--- src/rtl/sp1_ram_copier_pkg.sv ---
// Shared widths, opcodes and FSM encoding for the sp1_ram block copier.
package sp1_ram_copier_pkg;

  localparam int unsigned AW = 6;
  localparam int unsigned DW = 32;
  localparam int unsigned LW = AW + 1;

  typedef logic [AW-1:0] adr_t;
  typedef logic [DW-1:0] data_t;
  typedef logic [LW-1:0] len_t;

  typedef enum logic {
    OP_COPY = 1'b0,
    OP_FILL = 1'b1
  } op_e;

  typedef enum logic [1:0] {
    ST_IDLE = 2'd0,
    ST_RD   = 2'd1,
    ST_WR   = 2'd2,
    ST_FIN  = 2'd3
  } state_e;

endpackage

--- src/rtl/sp1_ram_copier_if.sv ---
// Command handshake plus sp1_ram bus; master is the copier's view.
interface sp1_ram_copier_if import sp1_ram_copier_pkg::*; ();

  logic  start;
  op_e   op;
  adr_t  src;
  adr_t  dst;
  len_t  len;
  data_t fval;
  logic  busy;
  logic  done;

  logic  cs;
  logic  we;
  adr_t  adr;
  data_t din;
  data_t dout;

  modport master (
    input  start, op, src, dst, len, fval, dout,
    output busy, done, cs, we, adr, din
  );

  modport slave (
    output start, op, src, dst, len, fval, dout,
    input  busy, done, cs, we, adr, din
  );

endinterface

--- src/rtl/sp1_ram_copier_adr_gen.sv ---
// Loadable wrapping up/down address pointer; load and step together pre-advance the base.
module sp1_ram_copier_adr_gen
  import sp1_ram_copier_pkg::*;
(
  input  logic clk,
  input  logic rst,
  input  logic load_i,
  input  adr_t base_i,
  input  logic down_i,
  input  logic step_i,
  output adr_t ptr_o
);

  adr_t ptr_q, ptr_d;
  logic down_q, down_d;
  adr_t cur_c;

  always_comb begin
    cur_c  = load_i ? base_i : ptr_q;
    down_d = load_i ? down_i : down_q;
    ptr_d  = cur_c;
    if (step_i) begin
      ptr_d = down_d ? cur_c - adr_t'(1) : cur_c + adr_t'(1);
    end
  end

  always_ff @(posedge clk or negedge rst) begin
    if (!rst) begin
      ptr_q  <= '0;
      down_q <= 1'b0;
    end else begin
      ptr_q  <= ptr_d;
      down_q <= down_d;
    end
  end

  assign ptr_o = ptr_q;

endmodule

--- src/rtl/sp1_ram_copier.sv ---
// Block COPY/FILL initiator for sp1_ram with start/busy/done handshake.
module sp1_ram_copier
  import sp1_ram_copier_pkg::*;
(
  input  logic              clk,
  input  logic              rst,
  sp1_ram_copier_if.master  bus
);

  state_e state_q, state_d;
  op_e    op_q, op_d;
  len_t   rem_q, rem_d;
  logic   cs_q, cs_d;
  logic   we_q, we_d;
  logic   busy_q, busy_d;
  logic   done_q, done_d;
  adr_t   adr_q, adr_d;
  data_t  din_q, din_d;

  logic   src_load, src_step, dst_load, dst_step;
  adr_t   src_ptr, dst_ptr;

  // Overlap-safe direction: run backwards when dst lands inside [src, src+len).
  adr_t   diff_c, len_m1_c, src_start_c, dst_start_c;
  logic   desc_c;

  always_comb begin
    diff_c      = bus.dst - bus.src;
    len_m1_c    = adr_t'(bus.len - len_t'(1));
    desc_c      = (bus.op == OP_COPY) && (diff_c != '0) && (len_t'(diff_c) < bus.len);
    src_start_c = desc_c ? bus.src + len_m1_c : bus.src;
    dst_start_c = desc_c ? bus.dst + len_m1_c : bus.dst;
  end

  sp1_ram_copier_adr_gen u_src_gen (
    .clk    (clk),
    .rst    (rst),
    .load_i (src_load),
    .base_i (src_start_c),
    .down_i (desc_c),
    .step_i (src_step),
    .ptr_o  (src_ptr)
  );

  sp1_ram_copier_adr_gen u_dst_gen (
    .clk    (clk),
    .rst    (rst),
    .load_i (dst_load),
    .base_i (dst_start_c),
    .down_i (desc_c),
    .step_i (dst_step),
    .ptr_o  (dst_ptr)
  );

  // Pointers always hold the address of the next access of their kind.
  always_comb begin
    state_d  = state_q;
    op_d     = op_q;
    rem_d    = rem_q;
    cs_d     = 1'b0;
    we_d     = 1'b0;
    busy_d   = 1'b0;
    done_d   = 1'b0;
    adr_d    = adr_q;
    din_d    = din_q;
    src_load = 1'b0;
    src_step = 1'b0;
    dst_load = 1'b0;
    dst_step = 1'b0;

    case (state_q)
      ST_IDLE: begin
        if (bus.start) begin
          op_d     = bus.op;
          rem_d    = bus.len;
          busy_d   = 1'b1;
          src_load = 1'b1;
          dst_load = 1'b1;
          if (bus.len == '0) begin
            state_d = ST_FIN;
            done_d  = 1'b1;
          end else if (bus.op == OP_FILL) begin
            state_d  = ST_WR;
            cs_d     = 1'b1;
            we_d     = 1'b1;
            adr_d    = dst_start_c;
            din_d    = bus.fval;
            dst_step = 1'b1;
          end else begin
            state_d  = ST_RD;
            cs_d     = 1'b1;
            adr_d    = src_start_c;
            src_step = 1'b1;
          end
        end
      end

      ST_RD: begin
        state_d  = ST_WR;
        cs_d     = 1'b1;
        we_d     = 1'b1;
        busy_d   = 1'b1;
        adr_d    = dst_ptr;
        dst_step = 1'b1;
      end

      ST_WR: begin
        rem_d = rem_q - len_t'(1);
        if (op_q == OP_COPY) begin
          din_d = bus.dout;
        end
        if (rem_q == len_t'(1)) begin
          state_d = ST_FIN;
          done_d  = 1'b1;
        end else if (op_q == OP_FILL) begin
          cs_d     = 1'b1;
          we_d     = 1'b1;
          busy_d   = 1'b1;
          adr_d    = dst_ptr;
          dst_step = 1'b1;
        end else begin
          state_d  = ST_RD;
          cs_d     = 1'b1;
          busy_d   = 1'b1;
          adr_d    = src_ptr;
          src_step = 1'b1;
        end
      end

      ST_FIN: begin
        state_d = ST_IDLE;
      end

      default: begin
        state_d = ST_IDLE;
      end
    endcase
  end

  always_ff @(posedge clk or negedge rst) begin
    if (!rst) begin
      state_q <= ST_IDLE;
      op_q    <= OP_COPY;
      rem_q   <= '0;
      cs_q    <= 1'b0;
      we_q    <= 1'b0;
      busy_q  <= 1'b0;
      done_q  <= 1'b0;
      adr_q   <= '0;
      din_q   <= '0;
    end else begin
      state_q <= state_d;
      op_q    <= op_d;
      rem_q   <= rem_d;
      cs_q    <= cs_d;
      we_q    <= we_d;
      busy_q  <= busy_d;
      done_q  <= done_d;
      adr_q   <= adr_d;
      din_q   <= din_d;
    end
  end

  // COPY writes forward the previous read's data straight from the RAM.
  assign bus.din  = (state_q == ST_WR && op_q == OP_COPY) ? bus.dout : din_q;
  assign bus.cs   = cs_q;
  assign bus.we   = we_q;
  assign bus.adr  = adr_q;
  assign bus.busy = busy_q;
  assign bus.done = done_q;

endmodule

--- src/flat_wrapper.sv ---
// flat-port wrapper written by rule: the top's interface ports become plain ports
module sp1_ram_copier_flat import sp1_ram_copier_pkg::*;
  (clk, rst, bus_start, bus_op, bus_src, bus_dst, bus_len, bus_fval, bus_dout, bus_busy, bus_done, bus_cs, bus_we, bus_adr, bus_din);
  sp1_ram_copier_if bus_i ();
  input  logic clk;
  input  logic rst;
  input wire logic [$bits(bus_i.start)-1:0] bus_start;
  input wire logic [$bits(bus_i.op)-1:0] bus_op;
  input wire logic [$bits(bus_i.src)-1:0] bus_src;
  input wire logic [$bits(bus_i.dst)-1:0] bus_dst;
  input wire logic [$bits(bus_i.len)-1:0] bus_len;
  input wire logic [$bits(bus_i.fval)-1:0] bus_fval;
  input wire logic [$bits(bus_i.dout)-1:0] bus_dout;
  output wire logic [$bits(bus_i.busy)-1:0] bus_busy;
  output wire logic [$bits(bus_i.done)-1:0] bus_done;
  output wire logic [$bits(bus_i.cs)-1:0] bus_cs;
  output wire logic [$bits(bus_i.we)-1:0] bus_we;
  output wire logic [$bits(bus_i.adr)-1:0] bus_adr;
  output wire logic [$bits(bus_i.din)-1:0] bus_din;
  assign bus_i.start = bus_start;
  assign bus_i.op = bus_op;
  assign bus_i.src = bus_src;
  assign bus_i.dst = bus_dst;
  assign bus_i.len = bus_len;
  assign bus_i.fval = bus_fval;
  assign bus_i.dout = bus_dout;
  assign bus_busy = bus_i.busy;
  assign bus_done = bus_i.done;
  assign bus_cs = bus_i.cs;
  assign bus_we = bus_i.we;
  assign bus_adr = bus_i.adr;
  assign bus_din = bus_i.din;
  sp1_ram_copier u_core (.clk(clk), .rst(rst), .bus(bus_i));
endmodule
--- config.mk ---
export PLATFORM = asap7
export DESIGN_NAME = sp1_ram_copier_flat
export DESIGN_NICKNAME = d
export VERILOG_FILES = /design/src/rtl/sp1_ram_copier_pkg.sv /design/src/rtl/sp1_ram_copier_if.sv /design/src/rtl/sp1_ram_copier_adr_gen.sv /design/src/rtl/sp1_ram_copier.sv /design/src/flat_wrapper.sv
export SDC_FILE = /design/constraint.sdc
export NUM_CORES = 1
export LEC_CHECK = 0
export ABC_AREA = 1
export BUFFER_PORTS_ARGS = -buffer_cell BUFx4_ASAP7_75t_R
export CAP_MARGIN = 40
export CELL_PAD_IN_SITES_DETAIL_PLACEMENT = 0
export CELL_PAD_IN_SITES_GLOBAL_PLACEMENT = 1
export CORE_MARGIN = 0.5
export CORE_UTILIZATION = 48
export CORNER = TC
export DETAILED_ROUTE_END_ITERATION = 6
export PLACE_DENSITY = 0.92
export SLEW_MARGIN = 20
export SYNTH_ARGS = -nofsm -noshare
export SYNTH_HDL_FRONTEND = slang
export SYNTH_SLANG_ARGS = --single-unit
--- constraint.sdc ---
# times in ps, capacitances in fF
create_clock -name clk -period 1210 [get_ports clk]
set_input_delay 0 -clock clk [delete_from_list [all_inputs] [get_ports clk]]
set_output_delay 0 -clock clk [all_outputs]
set_load 0.5 [all_outputs]
==> results by group <==
Global route
  – GR Overflow Total: 0
  – GRT Overall Usage: 0.119
  – Largest net degree at the start of global routing: 67
  – First-pass GRT wire length: 3.24 mm
  – Vias in the first global route: 6693

Synthesis
  – Synth warnings: 1
  – Adder-Cell Fraction of Synth Area: 0.0287
  – Post-synthesis compound-gate area fraction: 0.289
  – XOR/XNOR Fraction of Synth Area: 0.0576
  – Main combinational cell family by area after synthesis: compound AO/OA/AOI/OAI gates
  – Sequential area share after synthesis: 0.286
  – Simple-gate share of the synthesized area: 0.247
  – Mapped Cells: 719
  – Count of different cell masters after synthesis: 41
  – Synth Register Bits: 66
  – Post-Syn Area: 87.5 µm²
  – Post-Synthesis Mean Instance Area: 0.122 µm²

Critical path
  – CP required: 1254 ps
  – Startpoint Class: primary input
  – Slowest-stage cell, CP: FAx1
  – Max FO, Critical Path: 14
  – Crit Reg-Reg Startpoint: u_core.state_q[1]
  – RR Endpoint: u_core.u_src_gen.ptr_o[5]
  – Crit path DAT: 654 ps
  – R2R setup slack: 683 ps
  – Crit Path Class: primary input to flip-flop
  – CP Capture Type: flip-flop
  – R2R depth: 11
  – Cell chain of the critical path: BUFx4, INVx1, NAND2x1, FAx1, INVx1, FAx1, INVx1, FAx1, AOI22x1, OAI21x1, AOI21x1, OAI21x1, NAND2x2, OA21x2, INVx11, OAI21x1, NAND2x1, NAND2x1, NOR3x1, NOR2x1, AOI21x1, AOI21x1
  – Max incr delay on CP: 88 ps

Detailed routing
  – ANT nets after route: 0
  – WL per Instance: 1.80 µm
  – # DRC: 0
  – Avg Vias per Cell: 6.61
  – TritonRoute pass-1 iters: 4
  – WL final: 1.99 mm
  – Vias: 7307
  – Initial DRC Count: 214

STA
  – Slew HR: 0.423
  – Setup Total Neg Slack: 0 ps
  – Worst Slack Setup Final: 600 ps
  – Clock Skew: 3.93 ps
  – RSZ-0062 raised after global routing: false
  – Slew @ Worst Pin: 185 ps
  – # setup viols final: 0
  – Achievable Freq: 1.64 GHz
  – Crit path time final: 610 ps
  – Endpoints failing hold: 0
  – Final period util: 0.504
  – Max Slew Vio Count: 0

Placed design
  – Dpl cells: 974
  – GPL Wtd Cong: 0.559
  – Placement Setup Slack: 526 ps
  – Detail Placement HPWL: 1.47 mm
  – Port buffer count: 128

Power
  – Comb power frac: 0.709
  – P_sw: 0.279 mW
  – PD cells: 5530 nW/µm²
  – Leak pwr: 81.3 nW
  – Int Pwr: 0.353 mW
  – Maximum VDD drop: 1780 µV
  – Switch share: 0.442
  – Clk network pwr share: 0.075
  – Reg power frac: 0.216

Clock network
  – Post-CTS setup buffers: 0
  – Num CTS Buffers: 9
  – CTS tree: built
  – Clock root buffer: BUFx4
  – Max clock buf depth: 2
  – CTS Hold Buffers Added: 113
  – Reg clk slew, reported paths: 24 ps
  – Worst skew pair latency: 63 ps
  – Clock sinks: 66
  – H-Tree Depth: 3

Layout
  – Final Non-Filler Cells: 1106
  – Synth-to-Final Area Change: 30.6%
  – Layout Nets: 1101
  – Util after Layout: 0.642
  – Antenna Cells: 0
  – Share of layout cells above drive strength 1: 0.342
  – Commonest cells after routing, fill and taps aside: BUFx4, AO21x1, NOR2x1
  – Commonest non-fill, non-tap cell in the layout: BUFx4

Worst hold path
  – Hold Crit Class: primary input to flip-flop
  – Hold wc startpoint: bus_src[0]
  – Hold depth: 4
  – Hold Path End: u_core.bus.adr[0]

Floorplan
  – Initial core utilization: 0.492
  – Die width: 14.5 µm
  – Num ports: 129
  – # rows: 49
  – Height of the chip: 14.5 µm
  – Core area: 178 µm²
  – Die area: 210 µm²

Flow run
  – Max-cap violations: 0

Run status
  – Outcome: completed
## cell type report
class,instances,area [µm²]
fillers,981,63.6
multi-input cells,518,54.5
flip-flops and latches,66,25.0
repair buffers,251,22.9
inverters,91,4.39
tie cells,66,2.89
well taps,98,2.86
clock buffers,11,1.30
clock inverters,5,0.437
## metrics by stage
| stage | total power [mW] | instance area (µm²) | hold WS, ps |
|---|---|---|---|
| global route | 0.657 | 114 | 0.344 |
| finish | 0.632 | 114 | 3.21 |
| CTS | 0.628 | 114 | 0.532 |
| detailed placement | 0.563 | 104 | 37.1 |
| global placement | 0.555 | 103 | 35.2 |
| floorplan | 0.482 | 90.4 | -21.2 |
## sequential cells by signal, summed over array words and instances (netlist names), 2 cells and up
signal,cells
u_core.bus.adr,6
u_core.rem_q,7
u_core.u_src_gen.ptr_o,6
u_core.u_dst_gen.ptr_o,6
u_core.state_q,2
u_core.din_q,32
## cell families after synthesis
logic type | after synthesis
AO/OA/AOI/OAI | 244
other | 1
AND/OR/NAND/NOR | 230
XOR/XNOR | 31
buffers and inverters | 134
flip-flops | 66
adder cells (fa/ha/maj) | 13
## critical path, delay by kind of cell
kind | cells | cell delay, ps
compound gates | 8 | 237
buf+inv | 5 | 106
fa+ha+maj | 3 | 143
simple gates | 6 | 158
## cell usage after synthesis
library cell	instances	area (µm²)
AO221x1	7	1.02
BUFx5	1	0.117
OAI21x1	49	5.72
XNOR2x2	2	0.321
AND3x1	44	3.85
NAND2x1	28	2.45
OR3x1	6	0.525
DFFASRHQNx1	66	25.0
AND2x2	13	1.14
BUFx12f	1	0.262
INVx2	3	0.175
XOR2x1	4	0.700
INVx8	1	0.146
NOR2x2	4	0.583
OA211x2	2	0.233
AO32x1	4	0.467
NAND2x2	4	0.583
TIEHIx1	1	0.0437
INVx6	1	0.117
NAND3x1	10	1.60
AOI22x1	3	0.437
OA22x2	7	1.02
BUFx4f	2	0.233
INVx11	1	0.190
AO22x1	2	0.262
BUFx2	37	2.70
OA21x2	11	1.12
MAJx2	2	0.262
AND4x1	2	0.204
XOR2x2	24	3.85
AOI21x1	39	4.55
NOR3x1	3	0.481
OR4x1	1	0.102
AO21x1	120	10.5
NOR2x1	113	9.89
INVx1	84	3.67
OR2x2	2	0.175
INVx4	1	0.0875
FAx1	11	2.25
XNOR2x1	1	0.175
BUFx6f	2	0.292
## worst max-delay path by stage
stage | start | to | slack, ps | depth (start not counted)
floorplan | bus_src[1] | u_core.u_dst_gen.ptr_o[4] | 664 | 21
global placement | bus_dst[0] | u_core.u_dst_gen.ptr_o[4] | 541 | 21
detailed placement | bus_dst[0] | u_core.u_dst_gen.ptr_o[4] | 526 | 21
CTS | bus_dst[0] | u_core.u_dst_gen.ptr_o[4] | 598 | 21
global route | bus_dst[0] | u_core.u_src_gen.ptr_o[5] | 576 | 22
finish | bus_dst[0] | u_core.u_src_gen.ptr_o[5] | 600 | 22
## metal layers
layer  wire (µm)  GRT usage
M5            62     0.0328
M7             0          0
M2           778      0.294
M6             0          0
M4           206     0.0259
M3           945      0.228
## power groups by stage
stage / clock network, mW / registers (mW) / logic [mW]
finish: 0.0473 / 0.137 / 0.448
global route: 0.0504 / 0.139 / 0.468
CTS: 0.0481 / 0.136 / 0.443
detailed placement: 0 / 0.138 / 0.425
global placement: 0 / 0.138 / 0.417
floorplan: 0 / 0.135 / 0.347
No activity file was read; power rests on OpenSTA's default activity.
